### config.mk
export PLATFORM = ihp-sg13g2
export DESIGN_NAME = seq_serializer
export DESIGN_NICKNAME = d
export VERILOG_FILES = /design/src/rtl/seq_serializer_pkg.sv /design/src/rtl/seq_serializer.sv
export SDC_FILE = /design/constraint.sdc
export NUM_CORES = 1
export LEC_CHECK = 0
export BUFFER_PORTS_ARGS = -buffer_cell sg13g2_buf_2
export CAP_MARGIN = 5
export CORE_MARGIN = 20
export CORE_UTILIZATION = 57
export CTS_CLUSTER_DIAMETER = 200
export DETAILED_ROUTE_END_ITERATION = 6
export PLACE_DENSITY = 0.87
export SLEW_MARGIN = 5
export SYNTH_ARGS = -nofsm -noshare
export SYNTH_HDL_FRONTEND = slang
export SYNTH_SLANG_ARGS = --single-unit
### constraint.sdc
create_clock -name clk -period 1.2 [get_ports clk]
set_input_delay 0.06 -clock clk [delete_from_list [all_inputs] [get_ports clk]]
set_output_delay 0.06 -clock clk [all_outputs]
set_load 0.05 [all_outputs]
### src/rtl/seq_serializer_pkg.sv
// Shared definitions for the parallel-to-serial feeder: state encoding and the
// valid/ready transfer qualifier.
`ifndef SEQ_SERIALIZER_XFER
`define SEQ_SERIALIZER_XFER(valid, ready) ((valid) & (ready))
`endif

package seq_serializer_pkg;

    localparam logic [1:0] ST_IDLE  = 2'd0;
    localparam logic [1:0] ST_SHIFT = 2'd1;
    localparam logic [1:0] ST_FULL  = 2'd2;

    // IDLE: nothing held; SHIFT: shifter holds a word; FULL: shifter and buffer both hold words
    typedef enum logic [1:0] {
        S_IDLE  = ST_IDLE,
        S_SHIFT = ST_SHIFT,
        S_FULL  = ST_FULL
    } state_t;

endpackage

### src/rtl/seq_serializer.sv
// Serializes WIDTH-bit words one bit per enabled clock, with a one-word holding
// buffer so back-to-back words stream without an idle bit between them.
module seq_serializer
    import seq_serializer_pkg::*;
#(
    parameter int   WIDTH      = 8,
    parameter bit   MSB_FIRST  = 1'b1,
    parameter logic IDLE_LEVEL = 1'b0
) (
    input  logic             clk,
    input  logic             reset_n,
    input  logic [WIDTH-1:0] din,
    input  logic             din_valid,
    output logic             din_ready,
    input  logic             enable,
    output logic             data_out,
    output logic             bit_valid,
    output logic             frame_start,
    output logic             busy
);

    localparam int             CW       = $clog2(WIDTH + 1);
    localparam logic [CW-1:0]  CNT_FULL = CW'(WIDTH);
    localparam logic [CW-1:0]  CNT_ONE  = CW'(1);

    state_t           state, state_nx;
    logic [WIDTH-1:0] shreg;
    logic [WIDTH-1:0] hbuf;
    logic [CW-1:0]    cnt;
    logic             xfer;
    logic             emit;
    logic             last_bit;
    logic             head;
    logic             load_sh_din;
    logic             load_sh_buf;
    logic             load_buf;

    assign din_ready = (state != S_FULL);
    assign busy      = (state != S_IDLE);
    assign xfer      = `SEQ_SERIALIZER_XFER(din_valid, din_ready);
    assign emit      = (state != S_IDLE) && enable;
    assign last_bit  = emit && (cnt == CNT_ONE);
    assign head      = MSB_FIRST ? shreg[WIDTH-1] : shreg[0];

    always_ff @(posedge clk or negedge reset_n) begin
        if (!reset_n) begin
            state <= S_IDLE;
        end else begin
            state <= state_nx;
        end
    end

    always_comb begin
        state_nx    = state;
        load_sh_din = 1'b0;
        load_sh_buf = 1'b0;
        load_buf    = 1'b0;
        unique case (state)
            S_IDLE: begin
                if (xfer) begin
                    load_sh_din = 1'b1;
                    state_nx    = S_SHIFT;
                end
            end
            S_SHIFT: begin
                // A word arriving with the last bit goes straight into the shifter
                if (last_bit) begin
                    if (xfer) begin
                        load_sh_din = 1'b1;
                    end else begin
                        state_nx = S_IDLE;
                    end
                end else if (xfer) begin
                    load_buf = 1'b1;
                    state_nx = S_FULL;
                end
            end
            S_FULL: begin
                if (last_bit) begin
                    load_sh_buf = 1'b1;
                    state_nx    = S_SHIFT;
                end
            end
            default: state_nx = S_IDLE;
        endcase
    end

    always_ff @(posedge clk or negedge reset_n) begin
        if (!reset_n) begin
            shreg       <= '0;
            hbuf        <= '0;
            cnt         <= '0;
            data_out    <= IDLE_LEVEL;
            bit_valid   <= 1'b0;
            frame_start <= 1'b0;
        end else begin
            bit_valid   <= emit;
            frame_start <= emit && (cnt == CNT_FULL);
            if (emit) begin
                data_out <= head;
            end
            if (load_sh_din) begin
                shreg <= din;
                cnt   <= CNT_FULL;
            end else if (load_sh_buf) begin
                shreg <= hbuf;
                cnt   <= CNT_FULL;
            end else if (emit) begin
                shreg <= MSB_FIRST ? (shreg << 1) : (shreg >> 1);
                cnt   <= cnt - CNT_ONE;
            end
            if (load_buf) begin
                hbuf <= din;
            end
        end
    end

endmodule
==> results.ini, run 1 <==
[worst_setup_path]
crit_path_start = state[1]
critPathKind = flip-flop to flip-flop
end_kind = flip-flop
reg2regPathDepth = 6
required_ns = 1.30
r2r_setup_slack_ns = 0.06
cp-start-kind = flip-flop
timing.rr.start = state[1]
arrival_ns = 1.24
r2r-end = shreg[4]
path_max_fanout = 8

[sta]
fin_skew_ns = 0.0137
whs_ns = 0.0519
period_share_pct = 95.3
grt_setup_unrepaired = false
setup_viol = 0
final-hold-violation-count = 0
fmax_mhz = 874
slew_viol_final = 0
drv_fanout = 0
worst_slew_pin_slew_ns = 0.297
slew_headroom_pct = 88.2
min_period_ns = 1.14
setup_tns_ns = 0

[clock_tree]
cts_buffers = 5
clock-sinks = 25
cts_tree = done
path_clk_slew_ns = 0.08
h-tree-depth = 2
clockRootBuffer = buf_2
clk_latency_ns = 0.21
cts_buffer_depth = 2

[synthesis]
synth.most_common_cell = dfrbpq_1
synth_cell_types = 23
ys_warn_count = 1
yosysTopAreaCell = dfrbpq_1
synth.top_cell.area_share_pct = 50.7
synth_area_leaders = dfrbpq_1 51%, mux2_1 7.5%, and2_1 6.0%, a221oi_1 5.4%, or4_1 4.8%
synthMuxAreaShare_pct = 7.51
synth_area_sq_um = 2410
synthXorXnorAreaFrac_pct = 0
syn_inst = 139
seq_area_frac_synth_pct = 50.7
synth_comb_area_leader = simple AND/OR/NAND/NOR gates
syn-num-nets = 151
synth-seq-cells = 25
synth_flop_cell = dfrbpq_1
synth-simple-area-share_pct = 25.2
netlist_top_cells_count = 25 x dfrbpq_1, 16 x and2_1, 15 x nor2_1
syn_area_per_cell_sq_um = 17.4
synth_compound_area_share_pct = 11.6

[routing]
via_per_inst = 6.78
ant_nets = 0
vias = 1180
drtIter0Drc = 94
dr_wl_metal4_um = 296
drc = 0
wl_per_cell_um = 26.3
first_pass_iters = 4
finalWirelength_mm = 4.58
wl_metal2_mm = 2.32
wl_metal3_mm = 1.96

[run_status]
status = finished, final reports clean

[floorplanning]
core_area_sq_um = 3920
io_pins = 17
initial_utilization_pct = 61.6
die-area_sq_um = 11000
taps = 0
dieHeight_um = 105
die_w_um = 105
num_rows = 16

[pwr]
internal_power_uw = 2170
p_comb_share_pct = 32.4
ir_drop_mv = 8.99
cellPowerDensity_nw_per_um2 = 1130
switching_share_pct = 28.9
finalPower_uw = 3060
p_sw_uw = 885
p_clk_share_pct = 8.9
pwr-share-seq_pct = 58.7
power_leakage_uw = 0.0913

[placed_design]
port_buffers = 16
place_congestion = 0.489
hpwl_mm = 3.41
dpl_cell_area_sq_um = 2610

[min_path]
hold_path_class = input pin to flip-flop
hold_depth = 2
min_from = din[0]
hold_path_end = hbuf[0]

[global_routing]
overflow = 0
antenna_found_initial = 0
grt_pass1_wl_mm = 7.36
grt_util_all_layers_pct = 6.15
grt_pass1_vias = 1195
grt_max_degree = 9

[layout]
diodes = 0
fin_util_pct = 68.9
area_growth_pct = 11.8
layout.nets = 185
drive_gt1_share_pct = 16.7
postLayoutCellArea_sq_um = 2700
fillCellCount = 182

[flow_run]
drv_cap = 0

[state kept, by name, summed over array words and instances, names as in the netlist]
register and count:
data_out 1, frame_start 1, cnt 4, shreg 8
hbuf 8, state 2, bit_valid 1
[logic make-up (layout without fill, tap and decap cells)]
| logic type | count (synthesis) | count (layout) |
|---|---|---|
| compound gates | 24 | 24 |
| buf+inv | 16 | 51 |
| flops | 25 | 25 |
| mux | 10 | 10 |
| simple gates | 64 | 64 |
[stage by stage]
| step | instances | setup slack, ns |
|---|---|---|
| after floorplan | 139 | 0.198 |
| after global placement | 164 | 0.0898 |
| after detailed placement | 164 | 0.0443 |
| after CTS | 172 | 0.00586 |
| after global routing | 174 | 0.00239 |
| final | 174 | 0.0564 |
[layout make-up]
type | count | area, sq um | share of cell area [%]
flip-flops and latches | 25 | 1230 | 45.4
multi-input cells | 98 | 1070 | 39.8
repair buffers | 35 | 294 | 10.9
clock buffers | 5 | 45.4 | 1.68
inverters | 8 | 43.5 | 1.61
clock inverters | 3 | 16.3 | 0.605
[layout by cell type, fill, tap and decap left out]
cell type and count:
a22oi_1 8, dfrbpq_1 24, dfrbpq_2 1, nand3_1 4
nor2_1 15, nor3_2 1, buf_4 1, a21oi_1 1
nand2_1 9, mux2_1 9, nand3b_1 1, nand2b_1 1
o21ai_1 6, nor2b_1 3, nor4_1 3, a221oi_1 9
and4_1 1, buf_1 16, or2_2 1, inv_1 11
and2_1 16, buf_2 23, mux2_2 1, nand2b_2 1
or4_1 8
[power groups by stage]
stage,combinational [uW],clock [uW],sequential [uW]
6_report,991,271,1800
5_1_grt,1080,300,1830
4_1_cts,963,277,1800
3_5_place_dp,955,0,1820
3_3_place_gp,924,0,1800
2_1_floorplan,663,0,1820
[critical path: stages (launching register included)]
cell and delay (ns):
dfrbpq_1 0.26, nor2b_1 0.07, buf_1 0.15, and2_1 0.12
buf_1 0.13, and2_1 0.11, or4_1 0.20
[routing by layer]
| layer | vias to the layer above | GRT usage, % | share of wire [%] |
|---|---|---|---|
| Metal1 | 587 | - | - |
| Metal2 | 538 | 16.2 | 51 |
| Metal3 | 55 | 9.30 | 43 |
| Metal4 | 0 | 0 | 6.5 |
| Metal5 | - | 0 | 0 |
[worst max path at each step]
stage	to	slack [ns]	depth (start not counted)
after floorplan	hbuf[1]	0.20	6
after global placement	shreg[3]	0.09	5
after detailed placement	hbuf[1]	0.04	4
after CTS	hbuf[1]	0.006	4
after global routing	shreg[5]	0.002	4
final	shreg[4]	0.06	6
[timing repair]
action / in CTS / in global routing
resized for setup: 0 / 2
hold buffers: 0 / 0
endpoints found under the setup margin: 0 / 14
setup buffers: 0 / 2
Note: power is estimated with default switching activity, not from simulation.
==> inputs of run 2 (changes only) <==
--- a/config.mk
+++ b/config.mk
@@ -5,13 +5,13 @@
 export SDC_FILE = /design/constraint.sdc
 export NUM_CORES = 1
 export LEC_CHECK = 0
-export BUFFER_PORTS_ARGS = -buffer_cell sg13g2_buf_2
 export CAP_MARGIN = 5
 export CORE_MARGIN = 20
-export CORE_UTILIZATION = 57
+export CORE_UTILIZATION = 55
 export CTS_CLUSTER_DIAMETER = 200
 export DETAILED_ROUTE_END_ITERATION = 6
-export PLACE_DENSITY = 0.87
+export DONT_BUFFER_PORTS = 1
+export PLACE_DENSITY = 0.83
 export SLEW_MARGIN = 5
 export SYNTH_ARGS = -nofsm -noshare
 export SYNTH_HDL_FRONTEND = slang
==> constraint.sdc (replaced) <==
create_clock -name clk -period 1 [get_ports clk]
set_input_delay 0.05 -clock clk [delete_from_list [all_inputs] [get_ports clk]]
set_output_delay 0.05 -clock clk [all_outputs]
set_load 0.05 [all_outputs]
==> results.ini, run 2 (synthesized netlist as in run 1, its figures left out) <==
[clock_tree]
clockRootBuffer = buf_2  ; unchanged
clk_latency_ns = 0.20  ; was 0.21 ns
cts_buffers = 5  ; unchanged
clock-sinks = 25  ; unchanged
path_clk_slew_ns = 0.08  ; about the same
h-tree-depth = 2  ; unchanged
cts_buffer_depth = 2  ; unchanged
cts_tree = done  ; unchanged

[floorplanning]
num_rows = 16  ; unchanged
io_pins = 17  ; unchanged
die_w_um = 106  ; was 105 um
initial_utilization_pct = 60.7  ; was 61.6%
die-area_sq_um = 11300  ; was 11000 sq um
core_area_sq_um = 3980  ; was 3920 sq um
dieHeight_um = 106  ; was 105 um
taps = 0  ; unchanged

[routing]
wl_per_cell_um = 26.8  ; was 26.3 um
drc = 0  ; unchanged
via_per_inst = 6.60  ; was 6.78
first_pass_iters = 4  ; unchanged
drtIter0Drc = 105  ; was 94
vias = 1201  ; was 1180
ant_nets = 0  ; unchanged
finalWirelength_mm = 4.88  ; was 4.58 mm

[min_path]
hold_path_class = input pin to flip-flop  ; unchanged

[global_routing]
use_metal4_pct = 0  ; unchanged
grt_util_all_layers_pct = 5.94  ; was 6.15%
grt_pass1_vias = 1158  ; was 1195
grt_pass1_wl_mm = 7.24  ; was 7.36 mm
overflow = 0  ; unchanged
use_metal3_pct = 9.08  ; was 9.30%
grt_max_degree = 26  ; was 9
grtUsagemetal2_pct = 15.5  ; was 16.2%
busiest_layer = Metal2  ; unchanged
antenna_found_initial = 0  ; unchanged

[worst_setup_path]
critPathKind = flip-flop to flip-flop  ; unchanged
slowest_delay_ns = 0.23  ; was 0.26 ns
worstPathCellList = buf_4 > inv_1 > buf_1 > nor4_1 > or4_1  ; was nor2b_1 > buf_1 > and2_1 > buf_1 > and2_1 > or4_1
arrival_ns = 1.09  ; was 1.24 ns
end_kind = flip-flop  ; unchanged
path_max_fanout = 8  ; unchanged
cp_num_buf_inv = 3  ; was 2
cp_slowest_cell = nor4_1  ; was dfrbpq_1
crit_family = simple AND/OR/NAND/NOR gates  ; unchanged
cp-start-kind = flip-flop  ; unchanged
required_ns = 1.10  ; was 1.30 ns

[sta]
fmax_mhz = 1010  ; was 874 MHz
worst_slew_pin_slew_ns = 0.228  ; was 0.297 ns
setup_tns_ns = 0  ; unchanged
slew_headroom_pct = 90.9  ; was 88.2%
setup_viol = 0  ; unchanged
period_share_pct = 99.3  ; was 95.3%
fin_ws_ns = 0.00733  ; was 0.0564 ns
drv_fanout = 0  ; unchanged
slew_viol_final = 0  ; unchanged
fin_skew_ns = 0.00755  ; was 0.0137 ns
grt_setup_unrepaired = true  ; was false
min_period_ns = 0.993  ; was 1.14 ns
final-hold-violation-count = 0  ; unchanged

[pwr]
finalPower_uw = 3890  ; was 3060 uW
power_leakage_uw = 0.0868  ; was 0.0913 uW
ir_drop_mv = 13.4  ; was 8.99 mV
cellPowerDensity_nw_per_um2 = 1330  ; was 1130 nW/um^2

[placed_design]
port_buffers = 0  ; was 16
hpwl_mm = 3.20  ; was 3.41 mm
place_congestion = 0.497  ; was 0.489
place_ws_ns = -0.0141  ; was 0.0443 ns

[layout]
final_cell_mix = 19 x dfrbpq_1, 17 x buf_1, 16 x and2_1  ; was 24 x dfrbpq_1, 23 x buf_2, 16 x and2_1, 16 x buf_1, 15 x nor2_1
fillCellCount = 178  ; was 182
area_growth_pct = 21.0  ; was 11.8%
final_common_cell = dfrbpq_1  ; unchanged
diodes = 0  ; unchanged
drive_gt1_share_pct = 19.2  ; was 16.7%
layout.nets = 193  ; was 185
largestRegisters = hbuf (8), shreg (8), cnt (4)  ; unchanged

[flow_run]
drv_cap = 0  ; unchanged

[run_status]
status = finished, final reports clean  ; unchanged

## run 2: cell types whose count changed in the layout (fill, tap and decap cells not counted), moves of 3 or more
cell	delta
nor2b_1	-3
dfrbpq_1	-5
buf_8	+3
buf_4	+4
dfrbpq_2	+5
dlygate4sd3_1	+9
nor2b_2	+3
buf_2	-9
## run 2: metal layers
layer   share of wire, %  routed length (um)
Metal5                 0                   0
Metal4               3.3                 163
Metal2                54                2640
Metal3                43                2080
## run 2: repair_timing
| item | 4_1_cts | 5_1_grt |
|---|---|---|
| setup buffers | 0 | 7 |
| pin swaps | 0 | 5 |
| setup endpoints to repair | 5 | 20 |
| hold endpoints to repair | 34 | 0 |
| gates resized for setup | 6 | 25 |
| hold buffers | 9 | 0 |
## run 2: metrics by stage
step / instance area (sq um) / util (%) / hold slack (ns) / std cells
finish: 2920 / 73.5 / 0.0418 / 182
global route: 2920 / 73.5 / 0.0192 / 182
CTS: 2760 / 69.3 / 0.0315 / 171
detailed placement: 2530 / 63.6 / 0.157 / 154
global placement: 2530 / 63.6 / 0.158 / 154
floorplan: 2420 / - / 0.147 / 139
## run 2: worst paths after layout
check	startpoint	endpoint	slack (ns)	cells past startpoint
worst max-delay path	state[0]	state[0]	0.007	5
worst min-delay path	din[2]	shreg[2]	0.04	2
worst max register to register	state[0]	state[0]	0.007	5
worst min register to register	cnt[3]	frame_start	0.32	2
max in group asynchronous	reset_n	hbuf[2]	0.20	3
min in group asynchronous	reset_n	cnt[3]	0.51	2
## run 2: area by class of cell
type	count	area, sq um	area share, %
flip-flops and latches	25	1240	42.3
repair buffers	43	495	16.9
inverters	8	43.5	1.49
multi-input cells	98	1090	37.2
clock buffers	5	45.4	1.55
clock inverters	3	16.3	0.559
## run 2: power by group
| part | internal (uW) | switching (uW) |
|---|---|---|
| clock | 110 | 210 |
| sequential | 1980 | 230 |
| combinational | 698 | 669 |
==> inputs of run 3 (changes only) <==
--- a/config.mk
+++ b/config.mk
@@ -11,7 +11,7 @@
 export CTS_CLUSTER_DIAMETER = 200
 export DETAILED_ROUTE_END_ITERATION = 6
 export DONT_BUFFER_PORTS = 1
-export PLACE_DENSITY = 0.83
+export PLACE_DENSITY_LB_ADDON = 0.08
 export SLEW_MARGIN = 5
 export SYNTH_ARGS = -nofsm -noshare
 export SYNTH_HDL_FRONTEND = slang
==> results.ini, run 3 (synthesized netlist as in run 1, its figures left out) <==
[run_status]
status = finished, final reports clean  ; unchanged

[worst_setup_path]
worstPathCellList = nor2_2 > mux2_1 > buf_8 > and2_1 > or4_1  ; was buf_4 > inv_1 > buf_1 > nor4_1 > or4_1
required_ns = 1.11  ; was 1.10 ns
critPathKind = flip-flop to flip-flop  ; unchanged
path_max_fanout = 8  ; unchanged
slowest_delay_ns = 0.23  ; about the same
cp_slowest_cell = dfrbpq_2  ; was nor4_1
cp-start-kind = flip-flop  ; unchanged
arrival_ns = 1.09  ; about the same
end_kind = flip-flop  ; unchanged

[floorplanning]
die_w_um = 106  ; unchanged
initial_utilization_pct = 60.7  ; unchanged
io_pins = 17  ; unchanged
die-area_sq_um = 11300  ; unchanged
core_area_sq_um = 3980  ; unchanged
dieHeight_um = 106  ; unchanged
taps = 0  ; unchanged
num_rows = 16  ; unchanged

[sta]
worst_slew_pin_slew_ns = 0.237  ; was 0.228 ns
slew_headroom_pct = 90.5  ; was 90.9%
fmax_mhz = 1010  ; about the same
period_share_pct = 98.7  ; was 99.3%
fin_skew_ns = 0.00790  ; was 0.00755 ns
min_period_ns = 0.987  ; was 0.993 ns
setup_tns_ns = 0  ; unchanged
fin_ws_ns = 0.0126  ; was 0.00733 ns
slew_viol_final = 0  ; unchanged
setup_viol = 0  ; unchanged
grt_setup_unrepaired = true  ; unchanged
final-hold-violation-count = 0  ; unchanged
drv_fanout = 0  ; unchanged

[global_routing]
antenna_found_initial = 0  ; unchanged
grt_pass1_wl_mm = 7.38  ; was 7.24 mm
grt_pass1_vias = 1234  ; was 1158
overflow = 0  ; unchanged
grt_max_degree = 26  ; unchanged
grt_util_all_layers_pct = 6.03  ; was 5.94%

[routing]
wl_per_cell_um = 24.9  ; was 26.8 um
wl_metal2_mm = 2.30  ; was 2.64 mm
drc = 0  ; unchanged
ant_nets = 0  ; unchanged
first_pass_iters = 4  ; unchanged
via_per_inst = 6.36  ; was 6.60
wl_metal3_mm = 2.17  ; was 2.08 mm
dr_wl_metal4_um = 296  ; was 163 um
vias = 1215  ; was 1201
finalWirelength_mm = 4.76  ; was 4.88 mm
drtIter0Drc = 101  ; was 105

[clock_tree]
clock-sinks = 25  ; unchanged
cts_tree = done  ; unchanged
cts_buffers = 5  ; unchanged
path_clk_slew_ns = 0.08  ; about the same
clockRootBuffer = buf_2  ; unchanged
h-tree-depth = 2  ; unchanged
clk_latency_ns = 0.21  ; was 0.20 ns
cts_buffer_depth = 2  ; unchanged

[layout]
final_common_cell = buf_1  ; was dfrbpq_1
layout.nets = 202  ; was 193
area_growth_pct = 24.9  ; was 21.0%
drive_gt1_share_pct = 19.4  ; was 19.2%
diodes = 0  ; unchanged
largestRegisters = hbuf (8), shreg (8), cnt (4)  ; unchanged
final_cell_mix = 27 x buf_1, 19 x dfrbpq_1, 16 x and2_1  ; was 19 x dfrbpq_1, 17 x buf_1, 16 x and2_1

[placed_design]
port_buffers = 0  ; unchanged
hpwl_mm = 3.11  ; was 3.20 mm
place_ws_ns = -0.0137  ; was -0.0141 ns
place_congestion = 0.484  ; was 0.497

[flow_run]
drv_cap = 0  ; unchanged

[pwr]
power_leakage_uw = 0.0806  ; was 0.0868 uW
cellPowerDensity_nw_per_um2 = 1300  ; was 1330 nW/um^2
ir_drop_mv = 6.80  ; was 13.4 mV

[min_path]
hold_path_class = input pin to flip-flop  ; unchanged

run 3: changes by cell type in the layout (fill, tap and decap cells not counted), moves of 2 or more:
cell	previous run	this run
buf_8	3	5
buf_1	17	27
nor2_1	14	12
nor2_2	1	3
buf_4	5	2
run 3: through the flow:
step	hold slack, ns	power, uW	utilization, %	instance area (sq um)	std cells
final	0.0389	3930	75.8	3020	191
after global routing	0.0282	4140	75.8	3020	191
after CTS	0.0326	3740	70.6	2810	177
after detailed placement	0.158	3360	65.1	2590	160
after global placement	0.158	3340	65.1	2590	160
after floorplan	0.147	2990	-	2420	139
run 3: worst paths after layout:
kind                            startpoint   endpoint  slack (ns)  depth (start not counted)
worst max-delay path              state[1]   shreg[1]        0.01                          5
max in group asynchronous          reset_n  bit_valid        0.26                          3
worst min-delay path                din[3]   shreg[3]        0.04                          2
min in group asynchronous          reset_n     cnt[2]        0.59                          3
worst min register to register      cnt[0]     cnt[0]        0.31                          1
worst max register to register    state[1]   shreg[1]        0.01                          5
run 3: routing by layer:
layer | vias to the layer above | track usage [%] | share of wire (%)
Metal5 | - | 0 | 0
Metal4 | 0 | 0 | 6.2
Metal3 | 56 | 9.74 | 46
Metal2 | 539 | 15.0 | 48
Metal1 | 620 | - | -
run 3: cell type report:
cell class              count  area [sq um]
clock inverters             3          16.3
clock buffers               5          45.4
inverters                   8          45.4
multi-input cells          98          1100
repair buffers             52           572
fillers                   173           962
flip-flops and latches     25          1240
run 3: timing repair:
item                       CTS  global route
setup buffers                0             9
hold buffers                 9             0
hold endpoints to repair    34             0
setup endpoints to repair    9            18
pin swaps                    0            10
gates resized for setup      5            22
run 3: worst max-delay path, delay by kind of cell (launching register included):
family	cells	cell delay [ns]
buffers and inverters	1	0.10
AND/OR/NAND/NOR	3	0.35
multiplexers	1	0.20
flip-flops	1	0.23
run 3: power by group:
part	internal [uW]	total, uW	switching, uW
Combinational	745	1430	685
Sequential	1980	2180	203
Clock	110	324	215
